### config.mk
export PLATFORM = ihp-sg13g2
export DESIGN_NAME = imem_boot_ctrl
export DESIGN_NICKNAME = d
export VERILOG_FILES = /design/src/rtl/imem_boot_ctrl.sv
export SDC_FILE = /design/constraint.sdc
export NUM_CORES = 1
export LEC_CHECK = 0
export BUFFER_PORTS_ARGS = -buffer_cell sg13g2_buf_2
export CORE_AREA = 20 20 182 185
export DETAILED_ROUTE_END_ITERATION = 8
export DIE_AREA = 0 0 202 205
export SLEW_MARGIN = 5
export SYNTH_ARGS = -nofsm -noshare
export SYNTH_HDL_FRONTEND = slang
export SYNTH_SLANG_ARGS = --single-unit
### constraint.sdc
create_clock -name clk -period 1.79 [get_ports clk]
set_input_delay 0.179 -clock clk [delete_from_list [all_inputs] [get_ports clk]]
set_output_delay 0.179 -clock clk [all_outputs]
set_load 0.05 [all_outputs]
### src/rtl/imem_boot_ctrl.sv
// imem_boot_ctrl: receives a framed byte stream, assembles 32-bit words,
// writes them into instruction memory, and then hands the memory read
// port to the core. The core is held in reset until a load succeeds.
module imem_boot_ctrl #(
  parameter int WORDS  = 32,
  parameter int ADDR_W = 5
) (
  input  logic              clk,
  input  logic              rst_n,
  input  logic              load_req,
  input  logic              rx_valid,
  input  logic [7:0]        rx_data,
  output logic              rx_ready,
  input  logic [31:0]       cpu_pc,
  output logic [31:0]       cpu_instr,
  output logic              cpu_rst_n,
  output logic [ADDR_W-1:0] mem_addr,
  output logic              mem_we,
  output logic [31:0]       mem_wdata,
  input  logic [31:0]       mem_rdata,
  output logic              busy,
  output logic              err,
  output logic [1:0]        err_code
);

  typedef enum logic [2:0] {
    IDLE  = 3'd0,
    HDR   = 3'd1,
    DATA  = 3'd2,
    CSUM  = 3'd3,
    RUN   = 3'd4,
    ERROR = 3'd5
  } state_t;

  localparam logic [7:0] WordsByte = 8'(WORDS);

  state_t            state_q, state_d;
  logic [7:0]        count_q, count_d;
  logic [7:0]        wordIdx_q, wordIdx_d;
  logic [1:0]        byteCnt_q, byteCnt_d;
  logic [7:0]        xorSum_q, xorSum_d;
  logic [23:0]       asm_q, asm_d;
  logic [ADDR_W-1:0] wrAddr_q, wrAddr_d;
  logic              we_q, we_d;
  logic [31:0]       wdata_q, wdata_d;
  logic [1:0]        errCode_q, errCode_d;

  logic              accept;
  logic              inRun;
  logic              unusedPcBits;

  // The low PC bits select a byte within a word and the high bits lie
  // beyond the memory, so neither participates in the fetch address.
  assign unusedPcBits = ^{cpu_pc[31:ADDR_W+2], cpu_pc[1:0]};

  // Status and handshake outputs decode straight from the state register
  // so there is no added latency between a state change and its effect.
  assign inRun     = (state_q == RUN);
  assign busy      = (state_q == HDR) || (state_q == DATA) || (state_q == CSUM);
  assign rx_ready  = busy;
  assign accept    = rx_valid && busy;
  assign cpu_rst_n = inRun;
  assign err       = (state_q == ERROR);
  assign err_code  = errCode_q;
  assign mem_we    = we_q && !inRun;
  assign mem_wdata = wdata_q;
  assign mem_addr  = inRun ? cpu_pc[ADDR_W+1:2] : wrAddr_q;
  assign cpu_instr = inRun ? mem_rdata : 32'h0000_0000;

  // State and datapath registers; reset aborts any load in progress but
  // leaves already-written memory words alone.
  always_ff @(posedge clk or negedge rst_n) begin
    if (!rst_n) begin
      state_q   <= IDLE;
      count_q   <= 8'd0;
      wordIdx_q <= 8'd0;
      byteCnt_q <= 2'd0;
      xorSum_q  <= 8'd0;
      asm_q     <= 24'd0;
      wrAddr_q  <= '0;
      we_q      <= 1'b0;
      wdata_q   <= 32'd0;
      errCode_q <= 2'b00;
    end else begin
      state_q   <= state_d;
      count_q   <= count_d;
      wordIdx_q <= wordIdx_d;
      byteCnt_q <= byteCnt_d;
      xorSum_q  <= xorSum_d;
      asm_q     <= asm_d;
      wrAddr_q  <= wrAddr_d;
      we_q      <= we_d;
      wdata_q   <= wdata_d;
      errCode_q <= errCode_d;
    end
  end

  // Next-state and datapath logic: frame parsing, word assembly, the
  // running checksum, and a one-cycle write strobe per completed word.
  always_comb begin
    state_d   = state_q;
    count_d   = count_q;
    wordIdx_d = wordIdx_q;
    byteCnt_d = byteCnt_q;
    xorSum_d  = xorSum_q;
    asm_d     = asm_q;
    wrAddr_d  = wrAddr_q;
    we_d      = 1'b0;
    wdata_d   = wdata_q;
    errCode_d = errCode_q;

    case (state_q)
      IDLE: begin
        if (load_req) state_d = HDR;
      end
      HDR: begin
        if (accept) begin
          if ((rx_data == 8'd0) || (rx_data > WordsByte)) begin
            state_d   = ERROR;
            errCode_d = 2'b01;
          end else begin
            count_d   = rx_data;
            wordIdx_d = 8'd0;
            byteCnt_d = 2'd0;
            xorSum_d  = 8'd0;
            state_d   = DATA;
          end
        end
      end
      DATA: begin
        if (accept) begin
          asm_d     = {asm_q[15:0], rx_data};
          xorSum_d  = xorSum_q ^ rx_data;
          byteCnt_d = byteCnt_q + 2'd1;
          if (byteCnt_q == 2'd3) begin
            we_d      = 1'b1;
            wdata_d   = {asm_q, rx_data};
            wrAddr_d  = wordIdx_q[ADDR_W-1:0];
            wordIdx_d = wordIdx_q + 8'd1;
            if ((wordIdx_q + 8'd1) == count_q) state_d = CSUM;
          end
        end
      end
      CSUM: begin
        if (accept) begin
          if (rx_data == xorSum_q) begin
            state_d = RUN;
          end else begin
            state_d   = ERROR;
            errCode_d = 2'b10;
          end
        end
      end
      RUN: begin
        if (load_req) state_d = HDR;
      end
      ERROR: begin
        if (load_req) begin
          state_d   = HDR;
          errCode_d = 2'b00;
        end
      end
      default: state_d = IDLE;
    endcase
  end

endmodule

### ihp-sg13g2_excerpts/config.mk
# From ihp-sg13g2/config.mk (excerpt)
# A value set with ?= is a default, which the design's own settings replace.
export DONT_USE_CELLS += \
sg13g2_lgcp_1 \
sg13g2_sighold \
sg13g2_slgcp_1 \
sg13g2_dfrbp_2
export IO_PLACER_V ?= Metal2
export IO_PLACER_H ?= Metal3
export CORE_MARGIN ?= 17.5
export PLACE_DENSITY ?= 0.65
export MIN_ROUTING_LAYER    ?= Metal2
export MAX_ROUTING_LAYER    ?= Metal5
### ihp-sg13g2_excerpts/tech.lef
# From ihp-sg13g2/lef/sg13g2_tech.lef (excerpt)
LAYER Metal1
  TYPE ROUTING ;
  DIRECTION HORIZONTAL ;
  PITCH 0.42 ;
  WIDTH 0.16 ;
END Metal1
LAYER Metal2
  TYPE ROUTING ;
  DIRECTION VERTICAL ;
  PITCH 0.48 ;
  WIDTH 0.20 ;
END Metal2
LAYER Metal3
  TYPE ROUTING ;
  DIRECTION HORIZONTAL ;
  PITCH 0.42 ;
  WIDTH 0.20 ;
END Metal3
LAYER Metal4
  TYPE ROUTING ;
  DIRECTION VERTICAL ;
  PITCH 0.48 ;
  WIDTH 0.20 ;
END Metal4
LAYER Metal5
  TYPE ROUTING ;
  DIRECTION HORIZONTAL ;
  PITCH 0.42 ;
  WIDTH 0.20 ;
END Metal5
# From ihp-sg13g2/lef/sg13g2_stdcell.lef (excerpt)
SITE CoreSite
  CLASS CORE ;
  SIZE 0.48 BY 3.78 ;
END CoreSite
### ihp-sg13g2_excerpts/setRC.tcl
# From ihp-sg13g2/setRC.tcl (excerpt)
# kohm/um and pF/um, for estimates until the routed wires are extracted.
set_layer_rc -layer Metal2 -resistance 2.53519E-03 -capacitance 1.69121E-04
set_layer_rc -layer Metal3 -resistance 1.54329E-03 -capacitance 1.82832E-04
set_layer_rc -layer Metal4 -resistance 6.31424E-04 -capacitance 1.66454E-04
set_layer_rc -layer Metal5 -resistance 6.84051E-04 -capacitance 8.57431E-05
set_wire_rc -signal -resistance 2.07259E-03 -capacitance 1.73072E-04
set_wire_rc -clock -resistance 2.48603E-03 -capacitance 1.44812E-04
### ihp-sg13g2_excerpts/cells.lib
/* Excerpt of the cell library that the flow read, with its values unchanged. It holds, for a
   selection of cell families, the type with the most total area after synthesis of the first run.
   Some cells of the worst setup path after synthesis of the first run are included. Delay tables
   are given for some arcs of that path, cut to the rows and columns near its slews and loads. The
   other tables are samples, cut to their first index points. Other cells, attributes and tables are
   omitted. */
/* ihp-sg13g2/lib/sg13g2_stdcell_typ_1p20V_25C.lib */
library (sg13g2_stdcell_typ_1p20V_25C) {
  delay_model : table_lookup;
  capacitive_load_unit (1,pf);
  leakage_power_unit : "1pW";
  time_unit : "1ns";
  voltage_unit : "1V";
  nom_temperature : 25;
  nom_voltage : 1.2;
  operating_conditions (sg13g2_stdcell_typ_1p20V_25C) {
    process : 1;
    temperature : 25;
    voltage : 1.2;
  }
  power_lut_template (POWER_7x7ds1) {
    variable_1 : input_transition_time;
    variable_2 : total_output_net_capacitance;
  }
  lu_table_template (TIMING_DELAY_7x7ds1) {
    variable_1 : input_net_transition;
    variable_2 : total_output_net_capacitance;
  }
  power_lut_template (passive_POWER_7x1ds1) {
    variable_1 : input_transition_time;
  }
  cell (sg13g2_and2_1) {
    area : 9.072;
    cell_leakage_power : 137.61;
    pin (X) {
      direction : "output";
      function : "(A*B)";
      timing () {
        related_pin : "B";
        timing_sense : positive_unate;
        timing_type : combinational;
        cell_fall (TIMING_DELAY_7x7ds1) {
          index_1 ("0.0186, 0.0966, 0.174");
          index_2 ("0.001, 0.0234, 0.039");
          values ( \
            "0.0614448, 0.117965, 0.153018", \
            "0.0973659, 0.155017, 0.190214", \
            "0.120862, 0.179861, 0.215178" \
          );
        }
      }
    }
    pin (A) {
      direction : "input";
      capacitance : 0.00254256;
    }
    pin (B) {
      direction : "input";
      capacitance : 0.00253612;
    }
  }
  cell (sg13g2_buf_2) {
    area : 9.072;
    cell_leakage_power : 181.545;
    pin (X) {
      direction : "output";
      function : "A";
    }
    pin (A) {
      direction : "input";
      capacitance : 0.00261926;
    }
  }
  cell (sg13g2_buf_4) {
    area : 14.5152;
    pin (X) {
      direction : "output";
      function : "A";
      timing () {
        related_pin : "A";
        timing_sense : positive_unate;
        timing_type : combinational;
        cell_fall (TIMING_DELAY_7x7ds1) {
          index_1 ("0.0186, 0.0966");
          index_2 ("0.001, 0.0936");
          values ( \
            "0.0624446, 0.126646", \
            "0.0998451, 0.165055" \
          );
        }
      }
    }
    pin (A) {
      direction : "input";
      capacitance : 0.00370215;
    }
  }
  cell (sg13g2_dfrbpq_1) {
    area : 48.9888;
    cell_leakage_power : 510.516;
    pin (Q) {
      direction : "output";
      function : "IQ";
    }
    pin (CLK) {
      direction : "input";
      capacitance : 0.00276968;
      internal_power () {
        rise_power (passive_POWER_7x1ds1) {
          index_1 ("0.0186, 0.0966, 0.174");
          values ( \
            "0.0110468, 0.0106605, 0.0106869" \
          );
        }
      }
    }
    pin (D) {
      direction : "input";
      capacitance : 0.00141962;
    }
    pin (RESET_B) {
      direction : "input";
      capacitance : 0.00508666;
    }
    ff (IQ,IQN) {
      clear : "RESET_B'";
      clocked_on : "CLK";
      next_state : "D";
    }
  }
  cell (sg13g2_mux2_1) {
    area : 18.144;
    cell_leakage_power : 246.339;
    pin (X) {
      direction : "output";
      function : "(!S*A0)+(S*A1)";
      internal_power () {
        related_pin : "S";
        rise_power (POWER_7x7ds1) {
          index_1 ("0.0186, 0.0966");
          index_2 ("0.001, 0.0234");
          values ( \
            "0.00907677, 0.00945737", \
            "0.00898543, 0.00934673" \
          );
        }
      }
    }
    pin (A0) {
      direction : "input";
      capacitance : 0.00278055;
    }
    pin (A1) {
      direction : "input";
      capacitance : 0.00288461;
    }
    pin (S) {
      direction : "input";
      capacitance : 0.00505031;
    }
  }
  cell (sg13g2_nand4_1) {
    area : 10.8864;
    pin (Y) {
      direction : "output";
      function : "!(A*B*C*D)";
      timing () {
        related_pin : "A";
        timing_sense : negative_unate;
        timing_type : combinational;
        cell_fall (TIMING_DELAY_7x7ds1) {
          index_1 ("0.0966, 0.174");
          index_2 ("0.001, 0.0234");
          values ( \
            "0.0832838, 0.269501", \
            "0.101703, 0.302745" \
          );
        }
      }
    }
    pin (A) {
      direction : "input";
      capacitance : 0.00287103;
    }
    pin (B) {
      direction : "input";
      capacitance : 0.00301034;
    }
    pin (C) {
      direction : "input";
      capacitance : 0.00302907;
    }
    pin (D) {
      direction : "input";
      capacitance : 0.00299934;
    }
  }
  cell (sg13g2_o21ai_1) {
    area : 9.072;
    cell_leakage_power : 126.64;
    pin (Y) {
      direction : "output";
      function : "!((A1+A2)*B1)";
      timing () {
        related_pin : "A1";
        timing_sense : negative_unate;
        timing_type : combinational;
        cell_rise (TIMING_DELAY_7x7ds1) {
          index_1 ("0.0186, 0.0966");
          index_2 ("0.001, 0.0234");
          values ( \
            "0.0668415, 0.223627", \
            "0.0953483, 0.256032" \
          );
        }
      }
    }
    pin (A1) {
      direction : "input";
      capacitance : 0.00337155;
    }
    pin (A2) {
      direction : "input";
      capacitance : 0.0033406;
    }
    pin (B1) {
      direction : "input";
      capacitance : 0.00320963;
    }
  }
  cell (sg13g2_or4_1) {
    area : 14.5152;
    pin (X) {
      direction : "output";
      function : "(A+B+C+D)";
      timing () {
        related_pin : "A";
        timing_sense : positive_unate;
        timing_type : combinational;
        cell_fall (TIMING_DELAY_7x7ds1) {
          index_1 ("0.0186, 0.0966");
          index_2 ("0.001, 0.0234");
          values ( \
            "0.186325, 0.273292", \
            "0.21251, 0.299456" \
          );
        }
      }
    }
    pin (A) {
      direction : "input";
      capacitance : 0.00258785;
    }
    pin (B) {
      direction : "input";
      capacitance : 0.00249715;
    }
    pin (C) {
      direction : "input";
      capacitance : 0.00246439;
    }
    pin (D) {
      direction : "input";
      capacitance : 0.00238229;
    }
  }
}
== Cells and area after synthesis of the first run, for the excerpt's cell types ==
Instances and area
  dfrbpq_1: number 93, total area 4556.0 µm²
  mux2_1: number 65, total area 1179.4 µm²
  o21ai_1: number 46, total area 417.3 µm²
  and2_1: number 41, total area 372.0 µm²
  buf_2: number 18, total area 163.3 µm²
  buf_4: number 5, total area 72.6 µm²
  nand4_1: number 6, total area 65.3 µm²
  or4_1: number 2, total area 29.0 µm²
  types not in the excerpt (20): number 152, total area 1362.3 µm²
  all cells: number 428, total area 8217.1 µm²

== Slew, load and delay along the worst setup path after synthesis of the first run ==
Ideal clock, no wire load.
Launch
  kind: input port to flip-flop
  arrival at the input port: 0.1790 ns
Arc by arc
  buf_4: pins A->X, edges fall->fall, slew at the input 0.0000 ns, output load 0.0198 pF, arc delay 0.0665 ns
  or4_1: pins A->X, edges fall->fall, slew at the input 0.0294 ns, output load 0.0055 pF, arc delay 0.2073 ns
  o21ai_1: pins A2->Y, edges fall->rise, slew at the input 0.0499 ns, output load 0.0058 pF, arc delay 0.1048 ns
  nand4_1: pins A->Y, edges rise->fall, slew at the input 0.0973 ns, output load 0.0036 pF, arc delay 0.1046 ns
  buf_4: pins A->X, edges fall->fall, slew at the input 0.0880 ns, output load 0.0403 pF, arc delay 0.1234 ns
  and2_1: pins B->X, edges fall->fall, slew at the input 0.0467 ns, output load 0.0036 pF, arc delay 0.0809 ns
  buf_4: pins A->X, edges fall->fall, slew at the input 0.0238 ns, output load 0.0218 pF, arc delay 0.0794 ns
  a21o_1: pins B1->X, edges fall->fall, slew at the input 0.0317 ns, output load 0.0036 pF, arc delay 0.1029 ns
  buf_4: pins A->X, edges fall->fall, slew at the input 0.0295 ns, output load 0.0253 pF, arc delay 0.0846 ns
  o21ai_1: pins A1->Y, edges fall->rise, slew at the input 0.0344 ns, output load 0.0033 pF, arc delay 0.0888 ns
  o21ai_1: pins B1->Y, edges rise->fall, slew at the input 0.0727 ns, output load 0.0014 pF, arc delay 0.0470 ns
At the end point
  arrival time: 1.2691 ns
  data required time: 1.6655 ns
  path slack: 0.3963 ns

==> run summary, run 1 <==
In the routed design, unresolved DRC markers number 0. On the critical path, the stage with the largest delay is an instance of sg13g2_and4_1. The tools report the post-CTS setup-driven buffer insertion count as 0. Static timing analysis puts the maximum clock frequency at 605.0 MHz.

The transition time at the pin with the least slew margin is 291.5 ps, and the number of buffers added by the clock tree synthesis step is 17. The clock arrives with 5.381 ps of skew. 0 antenna diodes ended up in the layout. The post-synthesis register bit count is 93, and the iteration count of the initial detailed-routing pass is 4. The sequential cells in the finished layout cover a total of 4556 µm².

The fraction of final layout cells sized beyond drive strength 1 is 0.2650. The Metal3 wirelength from detailed routing is 7.043 mm. The area growth from synthesis to layout is 23.63%.

Counting every instance in the synthesized netlist gives 428. Max capacitance violation total: 0. Routability-driven placement finished with a final weighted congestion of 0.5407.

The run gives 0.05620 as the global routing usage summed across all routing layers. Sorting the synthesized cells by area gives the leading types as sg13g2_dfrbpq_1 (55%), sg13g2_mux2_1 (14%), sg13g2_o21ai_1 (5.1%). The tools report the total power as 0.008495 W. The proportion of netlist area held by the largest area contributor was 0.5544; the cell count of the worst reg-to-reg path was 9.

In the routed layout, each cell is associated on average with a via count of 6.181. In the final design database the tool counted 660 nets. The final HPWL from detailed placement was 14.00 mm; the total count of hold-check failures in the final report was 0. Startpoint of the most critical register-to-register path: wordIdx_q[0]$_DFFE_PN0P_.

The net count after synthesis is 504. The hold-fix buffer count after cts is 0. Summing every instance area after synthesis gives 8217 µm².

The average routed wire per standard cell is 29.98 µm. The average cell area after synthesis works out to 19.20 µm². Area of the core: 25,680 µm². The first global-routing pass estimated 26.45 mm of wire. The flow ran to the end, but the final reports show violations. Sort of element at the end of the critical path: a flop.

Most prevalent standard cell on the critical path: sg13g2_buf_1. Maximum fanout along the worst path: 8. Area used by multi-input combinational logic: 3244 µm². The wire length the detailed router placed on Metal2 is 9.942 mm. The tools report the total negative slack for setup checks as 0 ps.

The H-tree was split into 4 levels. The total vias in the final route is 3,616, and the clock-pin slew on the worst setup and hold paths is 30 ps. Traced cell by cell, the critical path runs through buf_1 > and4_1 > buf_1 > a21oi_1 > o21ai_1 > nand4_1 > nand3_1 > or3_1 > a21o_1. For the number of max-slew violations in the final report, the log shows 0. The run gives 0 as the tap cell count. The standard-cell row count is 42, and the ratio of total power to cell area is 836.3 nW/µm². The filler cells instantiated in the layout total 1,570. The chip height is 205 µm.

Setup repair after global routing left no endpoint under its margin. The path class of the tightest hold or removal check is input port to async pin. The worst register-to-register path ends at err_code[1]$_DFFE_PN0P_. The most used standard cell by instance count after synthesis was sg13g2_dfrbpq_1. Number of antenna-violating nets in the routed design: 0.

The total overflow reported by the global router was 0. For this block, the routed nets add up to 17.54 mm of wire. The run gives 0.3200 as the initial standard-cell utilization of the core. The run gives 3,643 as the via count of the first global-routing pass. After synthesis, the most frequently instantiated cells are sg13g2_dfrbpq_1 (93), sg13g2_mux2_1 (65), sg13g2_o21ai_1 (46), sg13g2_and2_1 (41), sg13g2_nor2_1 (21). First-iteration detailed-routing DRC count: 191.

For the sequential fraction of the synthesis area, the log shows 0.5544. The initial antenna violation count was 0. The final clock period utilization by the worst path came out at 0.9235. The number of max-fanout violations in the final report was 1. The synthesized design spends more area on one cell type than any other, namely sg13g2_dfrbpq_1. The worst setup path is launched from a flop.

The combined buffer and inverter count along the critical path is 2, and the total length of routed Metal4 wires is 554 µm. For the number of top-level pins, the log shows 152. The checks that failed: fanout limit. The run gives 17 as the largest net degree at the start of global routing. The count of buffers from port buffering was 124.

The clock passes through at most 2 buffers. Across the VDD grid, the largest voltage drop is 10.23 mV. The clock period minus worst slack came out at 1653 ps. The source-to-sink clock delay at the later pin of the worst-skew pair came out at 290 ps. The total clock sinks was 93.

For the static leakage power, the log shows 1036 nW. The number of endpoints failing setup at the final stage was 0. The largest single stage delay on the critical path is 250 ps. The relative slew slack is 0.8838, and the reg2reg setup slack is 140 ps. TritonCTS built the clock tree. From left edge to right edge, the die measures 202 µm. The most frequently used flop master after synthesis was sg13g2_dfrbpq_1.

The count of warnings emitted by yosys was 1. Synthesis instantiated 28 different standard cells from the library. At the worst endpoint, the required time is 1970 ps. The clock tree root driver cell is sg13g2_buf_8.

For the arrival time at the worst endpoint, the log shows 1830 ps. The critical path is of the flop to flop type. The die area is 41,410 µm².

The cell family contributing the most delay on the critical path is simple AND/OR/NAND/NOR gates.
flip-flops by register name, indices dropped and copies added, names as in the netlist:
| signal | count |
|---|---|
| count_q | 8 |
| state_q | 3 |
| asm_q | 24 |
| xorSum_q | 8 |
| mem_wdata | 32 |
| byteCnt_q | 2 |
| we_q | 1 |
| wrAddr_q | 5 |
| wordIdx_q | 8 |
| err_code | 2 |
cells in the final DEF (no fill, tap or decap):
cell             synthesis  layout
sg13g2_inv_1            14      17
sg13g2_xnor2_1           3       3
sg13g2_xor2_1            5       5
sg13g2_or4_1             2       2
sg13g2_a21o_1            7       7
sg13g2_and3_1            3       3
sg13g2_nand2_2           0       1
sg13g2_or3_1             2       2
sg13g2_nor2_1           21      21
sg13g2_buf_16            0      16
sg13g2_nand4_1           6       6
sg13g2_nor4_1            5       5
sg13g2_and2_1           41      41
sg13g2_nor2_2            1       1
sg13g2_mux2_1           65      65
sg13g2_nand3b_1          3       3
sg13g2_and4_1            2       2
sg13g2_a22oi_1           9       9
sg13g2_nor3_1            3       3
sg13g2_o21ai_1          46      46
sg13g2_nand2_1          20      19
sg13g2_dfrbpq_1         93      93
sg13g2_buf_8             0       1
sg13g2_nor2b_1          12      12
sg13g2_buf_1            15      39
sg13g2_buf_2            18     136
sg13g2_a21oi_1           7       7
sg13g2_nand2b_1          9       9
sg13g2_or2_1             2       2
sg13g2_nand3_1           9       9
cell type report:
| cell class | instances | area share |
|---|---|---|
| Multi-Input combinational cell | 283 | 0.3193 |
| Sequential cell | 93 | 0.4485 |
| Inverter | 14 | 0.007501 |
| Clock buffer | 17 | 0.07376 |
| Timing Repair Buffer | 175 | 0.1493 |
| Clock inverter | 3 | 0.001607 |
what timing repair did:
action / CTS / global route
setup endpoints to repair: 6 / 14
endpoints found under the hold margin: 0 / 0
gates resized for setup: 2 / 3
pin swaps: 0 / 0
worst max-delay path by stage:
stage                             startpoint                       end  slack [ps]  cells past startpoint
floorplan                         rx_data[4]  wordIdx_q[6]$_DFFE_PN0P_         400                     11
global placement    wordIdx_q[0]$_DFFE_PN0P_   err_code[1]$_DFFE_PN0P_         240                      9
detailed placement  wordIdx_q[0]$_DFFE_PN0P_   err_code[1]$_DFFE_PN0P_         180                      9
CTS                   state_q[2]$_DFFE_PN0P_              cpu_instr[1]          40                      8
global route        wordIdx_q[0]$_DFFE_PN0P_   err_code[1]$_DFFE_PN0P_          10                      9
finish              wordIdx_q[0]$_DFFE_PN0P_   err_code[1]$_DFFE_PN0P_         140                      9
power by group:
part	switching, W	internal [W]	total, W
clock	0.000611	0.00134	0.00195
combinational	0.00145	0.000927	0.00238
sequential	0.000330	0.00384	0.00417
total	0.00239	0.00610	0.00850
layer usage:
metal   global-route usage  share of wire  vias up
Metal4           0.0001076          0.032        0
Metal1                   -              -     1843
Metal5                   0              0        -
Metal3             0.08072           0.40      112
Metal2              0.1528           0.57     1661
cell families (layout without fill, tap and decap cells):
logic type,Yosys count,count (layout),share of synthesized area
XOR/XNOR,8,8,0.01413
AND/OR/NAND/NOR,141,141,0.1554
multiplexers,65,65,0.1435
flip-flops,93,93,0.5544
buffers and inverters,52,209,0.05123
AO/OA/AOI/OAI,69,69,0.08122
metrics by stage:
step	utilization	setup slack, ps	std cells	area (µm²)	hold slack, ps
6_report	0.3956	137.0	585	10160	119.2
5_1_grt	0.3956	12.38	585	10160	122.8
4_1_cts	0.3954	35.87	585	10150	115.9
3_5_place_dp	0.3653	175.1	565	9382	278.1
3_3_place_gp	0.3653	243.8	565	9382	273.1
2_1_floorplan	-	396.3	428	8217	262.7
Power figures use the tool's default switching activity.
==> run 2, diff against run 1 <==
- CORE_AREA: 20 20 182 185 -> 20 20 157 160
- DIE_AREA: 0 0 202 205 -> 0 0 177 180
- GPL_TIMING_DRIVEN: unset -> 0
- PLACE_DENSITY: unset -> 0.71
==> run 2 against run 1 <==
  * The flow still finishes with violations (fanout limit)
  * Cell area increased by 0.29%
  * Clock power decreased by 39%
  * Combinational power increased by 11%
==> run summary, run 2 (synthesis gave the netlist of run 1 again) <==
The logs give 0 (unchanged) for the number of antenna cells inserted and 0 (unchanged) for the number of antenna-violating nets in the routed design. The number of cells on the critical path was 13 (+4). The max capacitance violation total came out at 0 (unchanged).

Clock-pin slew on the worst setup and hold paths: 40 ps (about the same). In this run the worst setup path begins at state_q[0]$_DFFE_PN0P_. Number of top-level pins: 152 (unchanged). Least setup slack across all paths after layout: 112.7 ps (-24.31 ps). In this design, the largest share of critical-path delay is due to buffers and inverters.

The initial standard-cell utilization of the core was 0.4414 (+0.1214). TritonCTS built the clock tree. The average routed wire per standard cell was 29.05 µm (-3.1%); the area of the core was 18,620 µm² (-28%). The number of max-slew violations in the final report is 0 (unchanged). The most common cell after layout, fill and taps aside is sg13g2_buf_2.

The run gives 0 (unchanged) as the initial antenna violation count. Number of flip-flops under the largest register name: 32 (unchanged). The fraction of final layout cells sized beyond drive strength 1 is 0.2896 (+0.02469), and the last weighted congestion value of the routability-driven placer is 0.4901 (-9.4%). The type of the worst setup path was flop to flop. The total negative slack for setup checks came out at 0 ps (unchanged). Part of the power in the clock network: 0.150 (-0.080). The final clock period utilization by the worst path is 0.9371 (+0.01358), and the post-layout utilization of the core is 0.5473 (+0.1517). The number of remaining DRC errors is 0 (unchanged), and the number of max-fanout violations in the final report is 1 (unchanged). STA classifies the critical path startpoint as a flop. Count of buffers from port buffering: 117 (-5.6%). The largest net degree at the start of global routing was 17 (unchanged). The startpoint of the most critical register-to-register path is state_q[0]$_DFFE_PN0P_. The worst endpoint required time came out at 2000 ps (+30 ps).

The flow ran to the end, but the final reports show violations. For the power share of the combinational group, the log shows 0.331 (+0.051). The post-placement cell area is 9547 µm² (+1.8%).

The net count of the finished layout was 693 (+5.0%); the reg2reg setup slack was 110 ps (-20 ps). The run gives 668 µm (+21%) as the total length of routed Metal4 wires. Highest ir drop seen on vdd: 12.51 mV (+22%). The clock period minus worst slack was 1677 ps (+24.31 ps); the number of endpoints failing setup at the final stage was 0 (unchanged).

The final reports fail on fanout limit. The logs give 591.0 nW (-43%) for the static leakage power and 340 ps (+50 ps) for the source-to-sink clock delay at the later pin of the worst-skew pair. The final routed wirelength across all metal layers came out at 17.95 mm (+2.4%).

The fmax came out at 596.2 MHz (-1.4%). For this design, the slowest cell found on the critical path is sg13g2_dfrbpq_1. The post-route non-filler standard cell count was 618 (+5.6%). The library cells used most frequently in the layout, excluding fill and tap cells, are sg13g2_buf_2 (140), sg13g2_dfrbpq_1 (93), sg13g2_mux2_1 (65). The ratio of total power to cell area came out at 778.1 nW/µm² (-7.0%). The critical path ends at wordIdx_q[5]$_DFFE_PN0P_. The transition time at the pin with the least slew margin was 267.3 ps (-24.18 ps). Global-route wire length before repair: 27.07 mm (+2.3%). The number of buffers added by the clock tree synthesis step was 17 (unchanged); the relative slew slack was 0.8934 (+0.009642). Clock tree synthesis selected as its root buffer the cell sg13g2_buf_4. The total clock sinks is 93 (unchanged), and the arrival time at the worst endpoint is 1890 ps (+60 ps). The tap cell count is 0 (unchanged), and the post-placement cell count is 582 (+3.0%). The area growth from synthesis to layout is 23.98%. The total count of hold-check failures in the final report came out at 0 (unchanged). The logs give 0.002353 W (-1.6%) for the net switching power figure and 2 (unchanged) for the maximum clock path buffer count. Traced cell by cell, the critical path runs through buf_2 > buf_2 > nor2b_1 > and2_1 > nand4_1 > buf_4 > buf_2 > and2_1 > buf_4 > a21o_1 > buf_4 > o21ai_1 > o21ai_1.

The die span in x is 177 µm (-12%), and the combined buffer and inverter count along the critical path is 6 (+4). The first-iteration detailed-routing DRC count is 201 (+5.2%). The run gives 0.519 (+0.029) as the share of power burned in registers. For the number of H-tree levels, the log shows 4 (unchanged). In this run the top signal layer used is Metal4. The via count of the first global-routing pass was 3,770 (+3.5%); the maximum fanout along the worst path was 8 (unchanged). The tools report the standard-cell row count as 36 (-14%). Sort of element at the end of the critical path: a flop. The number of fillers in the final layout came out at 1,009 (-36%).

The Metal3 wirelength from detailed routing is 6.767 mm (-3.9%), and the worst setup skew after layout is 4.477 ps (-0.9036 ps). Global routing usage summed across all routing layers: 0.07568 (+0.01948). The final HPWL from detailed placement came out at 14.13 mm (+0.91%). The critical path's largest stage delay is 170 ps (-80 ps), and the die area is 31,860 µm² (-23%). The run gives 3,779 (+4.5%) as the total vias in the final route.

Final instance area: 10,190 µm² (+0.29%). Vias per cell: 6.115 (-1.1%). The kind of path behind the tightest hold check was input port to flop.

Switching fraction of total power: 0.2969 (+0.01540). Cell count of the worst reg-to-reg path: 13 (+4). The iteration count of the initial detailed-routing pass came out at 4 (unchanged).

The chip height is 180 µm (-12%). The worst slack after detailed placement is -288.9 ps (-464.0 ps), and the internal power contribution is 0.005573 W (-8.7%). The endpoint identified for the worst register-to-register timing path is wordIdx_q[5]$_DFFE_PN0P_. Wire length the detailed router placed on Metal2: 10.52 mm (+5.8%).

For the total overflow reported by the global router, the log shows 0 (unchanged).
## run 2: changes by cell type in the layout (fill, tap and decap cells not counted), sizes merged
| cell | change |
|---|---|
| buf | +33 |
## run 2: per-layer routing
metal	track usage	vias to the layer above
Metal3	0.1024	122
Metal4	0	0
Metal2	0.2124	1743
Metal1	-	1914
Metal5	0	-
## run 2: what timing repair did
item / CTS / global route
pin swaps: 2 / 3
resized for setup: 15 / 15
hold buffers: 0 / 0
setup buffers: 1 / 15
setup endpoints to repair: 68 / 63
cloned: 0 / 0
## run 2: power groups by stage
stage | sequential [W] | clock [W] | combinational, W
3_5_place_dp | 0.00415 | 0 | 0.00249
6_report | 0.00411 | 0.00119 | 0.00263
3_3_place_gp | 0.00412 | 0 | 0.00236
4_1_cts | 0.00412 | 0.00121 | 0.00253
2_1_floorplan | 0.00444 | 0 | 0.00140
5_1_grt | 0.00417 | 0.00128 | 0.00282
## run 2: worst min path at each step
stage,start,cells past startpoint,to
global route,rx_data[4],2,mem_wdata[4]$_DFFE_PN0P_
detailed placement,count_q[6]$_DFFE_PN0P_,1,count_q[6]$_DFFE_PN0P_
global placement,count_q[7]$_DFFE_PN0P_,1,count_q[7]$_DFFE_PN0P_
finish,rx_data[4],2,mem_wdata[4]$_DFFE_PN0P_
floorplan,count_q[6]$_DFFE_PN0P_,1,count_q[6]$_DFFE_PN0P_
CTS,rx_data[4],2,mem_wdata[4]$_DFFE_PN0P_
## run 2: area by class of cell
type	instances	area, µm²	share of cell area
sequential	93	4556	0.4472
multi-input combinational	283	3257	0.3197
timing repair buffer	171	1548	0.1519
clock buffer	17	391.9	0.03847
buffer	37	341.1	0.03348
inverter	14	78.02	0.007658
clock inverter	3	16.33	0.001603
## run 2: metrics by stage
stage / power (W) / hold slack (ps)
finish: 0.007927 / 61.14
global route: 0.008268 / 33.69
CTS: 0.007857 / 48.42
detailed placement: 0.006641 / 277.9
global placement: 0.006485 / 274.2
floorplan: 0.005845 / 262.7
## run 2: worst register-to-register path: stages (launching register included)
cell and delay (ps):
sg13g2_dfrbpq_1 170, sg13g2_buf_2 80, sg13g2_buf_2 120, sg13g2_nor2b_1 140
sg13g2_and2_1 120, sg13g2_nand4_1 120, sg13g2_buf_4 110, sg13g2_buf_2 130
sg13g2_and2_1 100, sg13g2_buf_4 90, sg13g2_a21o_1 110, sg13g2_buf_4 100
sg13g2_o21ai_1 110, sg13g2_o21ai_1 60
==> run 3, diff against run 2 <==
- CORE_AREA: 20 20 157 160 -> 20 20 151 154
- DIE_AREA: 0 0 177 180 -> 0 0 171 174
- PLACE_DENSITY: 0.71 -> 0.76
==> run 3 against run 2 <==
  * The flow still finishes with violations (fanout limit)
  * Final cell count decreased by 1.3%
  * Global-route usage rose by 0.35 points
  * Sequential share of layout area increased by 0.17 points
  * Clock skew about the same
  * First-iteration DRC count down 9.5%
  * Cell area fell by 0.37%
  * Die area fell by 6.6%
  * Critical path depth decreased by 3
  * Utilization up 5.8 points
  * Total power shrank 0.47%
  * Critical path type is now flop to output port
  * Critical endpoint is now cpu_instr[21]
  * Largest cell class unchanged
  * Largest power group unchanged
==> run summary, run 3 (synthesis gave the netlist of run 1 again) <==
For the number of antenna-violating nets in the routed design, the log shows 0 (unchanged). Relative slew slack: 0.8920 (-0.001420). The initial standard-cell utilization of the core was 0.4897 (+0.04830). Total vias in the final route: 3,766 (-0.34%). TritonCTS built the clock tree. The ratio of total power to cell area was 777.3 nW/µm² (about the same). The transition time at the pin with the least slew margin was 270.9 ps (+3.562 ps).

The type of the worst setup path was flop to output port. The first-iteration detailed-routing DRC count is 182 (-9.5%). The logs give 0 (unchanged) for the number of max-slew violations in the final report and 17 (unchanged) for the number of buffers added by the clock tree synthesis step. The logs give 34 (-5.6%) for the standard-cell row count and 631 µm (-5.5%) for the total length of routed Metal4 wires. The run gives 0 ps (unchanged) as the total negative slack for setup checks. The run gives 4 (unchanged) as the iteration count of the initial detailed-routing pass. Area used by multi-input combinational logic: 3251 µm² (-0.17%). The count of buffers from port buffering was 117 (unchanged); the wire length the detailed router placed on Metal2 was 10.34 mm (-1.7%).

For the max capacitance violation total, the log shows 0 (unchanged). The final reports fail on fanout limit. The die span in x is 171 µm (-3.4%). The most common cell after layout, fill and taps aside was sg13g2_buf_2. The maximum clock path buffer count was 2 (unchanged). The tap cell count was 0 (unchanged). For the last weighted congestion value of the routability-driven placer, the log shows 0.4858 (-0.88%).

The area of the core was 16,780 µm² (-9.9%). The total overflow reported by the global router is 0 (unchanged). The flow ran to the end, but the final reports show violations. The layout overhead on the synthesized area is 23.52%. The net count of the finished layout is 685 (-1.2%), and the largest net degree at the start of global routing is 17 (unchanged). For the global routing usage summed across all routing layers, the log shows 0.07917 (+0.003490).

The vias per cell came out at 6.174 (+0.96%). The clock period minus worst slack was 1692 ps (+15.13 ps); the number of antenna cells inserted was 0 (unchanged). The initial antenna violation count was 0 (unchanged); the area taken by flip-flops and latches was 4556 µm² (unchanged).

The arrival time at the worst endpoint is 1510 ps (-380 ps), and the worst setup skew after layout is 4.400 ps (-0.07716 ps). The library cells used most frequently in the layout, excluding fill and tap cells, are sg13g2_buf_2 (130), sg13g2_dfrbpq_1 (93), sg13g2_mux2_1 (65). The number of max-fanout violations in the final report was 1 (unchanged).

Final clock period utilization by the worst path: 0.9455 (+0.008454). The number of H-tree levels is 4 (unchanged). The worst hold path belongs to the class input port to flop.

Fraction of final layout cells sized beyond drive strength 1: 0.2852 (-0.004398). Number of fillers in the final layout: 844 (-16%). Global-route wire length before repair: 26.61 mm (-1.7%).

The tree is rooted in a sg13g2_buf_4. The total count of hold-check failures in the final report is 0 (unchanged), and the worst endpoint required time is 1610 ps (-390 ps). The fmax came out at 590.9 MHz (-0.89%). STA classifies the critical path endpoint as an output port. The final hold slack is 59.35 ps (-1.784 ps). Maximum fanout along the worst path: 8 (unchanged). The total clock sinks is 93 (unchanged), and the post-layout utilization of the core is 0.6049 (+0.05762). The via count of the first global-routing pass came out at 3,718 (-1.4%).

The number of remaining DRC errors came out at 0 (unchanged). The highest ir drop seen on vdd was 5.472 mV (-56%). The die area was 29,750 µm² (-6.6%). The average routed wire per standard cell was 29.02 µm (-0.11%); the cell count of the worst reg-to-reg path was 12 (-1). The number of endpoints failing setup at the final stage is 0 (unchanged), and the number of cells traversed by the worst hold path is 3 (+1).

The Metal3 wirelength from detailed routing is 6.656 mm (-1.6%), and the clock-pin slew on the worst setup and hold paths is 40 ps (about the same). The number of flip-flops under the largest register name is 32 (unchanged), and the source-to-sink clock delay at the later pin of the worst-skew pair is 330 ps (about the same). STA classifies the critical path startpoint as a flop. Final HPWL from detailed placement: 13.86 mm (-1.9%). The tools report the final routed wirelength across all metal layers as 17.70 mm (-1.4%). Static leakage power: 486.7 nW (-18%). The run gives 152 (unchanged) as the number of top-level pins. The chip height is 174 µm (-3.3%).
-- run 3: routing by layer --
metal,part of all wire,vias up,global-route usage
Metal1,-,1899,-
Metal2,0.58,1727,0.2208
Metal3,0.38,131,0.1079
Metal4,0.036,9,0
Metal5,0.0040,-,0
-- run 3: report_power, final --
| part | switching [W] | internal [W] |
|---|---|---|
| combinational | 0.00154 | 0.00105 |
| sequential | 0.000292 | 0.00383 |
| clock | 0.000496 | 0.000678 |
| total | 0.00233 | 0.00556 |
-- run 3: critical path, cell delays in order, from the launching register on --
cell	delay [ps]
sg13g2_dfrbpq_1	170
sg13g2_buf_2	70
sg13g2_buf_2	120
sg13g2_inv_2	60
sg13g2_nand2_2	70
sg13g2_nor2_2	130
sg13g2_buf_1	110
sg13g2_buf_1	100
sg13g2_buf_4	120
sg13g2_and2_1	110
sg13g2_buf_4	130
-- run 3: worst paths after layout --
check,to,start,slack [ps]
setup reg to reg,wordIdx_q[1]$_DFFE_PN0P_,state_q[1]$_DFFE_PN0P_,110
hold / removal,asm_q[4]$_DFFE_PN0P_,rx_data[4],60
max in group asynchronous,asm_q[17]$_DFFE_PN0P_,rst_n,1040
setup / recovery,cpu_instr[21],state_q[1]$_DFFE_PN0P_,100
min in group asynchronous,byteCnt_q[1]$_DFFE_PN0P_,rst_n,200
hold reg to reg,count_q[6]$_DFFE_PN0P_,count_q[6]$_DFFE_PN0P_,280
-- run 3: layout make-up --
cell class | count | area share
Inverter | 14 | 0.007687
Sequential cell | 93 | 0.4489
Clock inverter | 3 | 0.001609
Timing Repair Buffer | 162 | 0.1473
Clock buffer | 17 | 0.03861
Multi-Input combinational cell | 283 | 0.3203
Buffer | 38 | 0.03557
-- run 3: what timing repair did --
action                                  in CTS  in global routing
hold buffers                                 0                  0
pin swaps                                    1                  4
endpoints found under the setup margin      69                 66
gates cloned                                 0                  0
resized for setup                           12                 19
setup buffers                                1                  6
-- run 3: metrics by stage --
stage               total power, W  cell area (µm²)  setup WS (ps)  cells
floorplan                 0.005845             8217          396.3    428
global placement          0.006471             9279          235.7    545
detailed placement        0.006626             9540         -192.1    581
CTS                       0.007843             9986          22.96    602
global route              0.008230            10150         -16.03    610
finish                    0.007890            10150          97.55    610
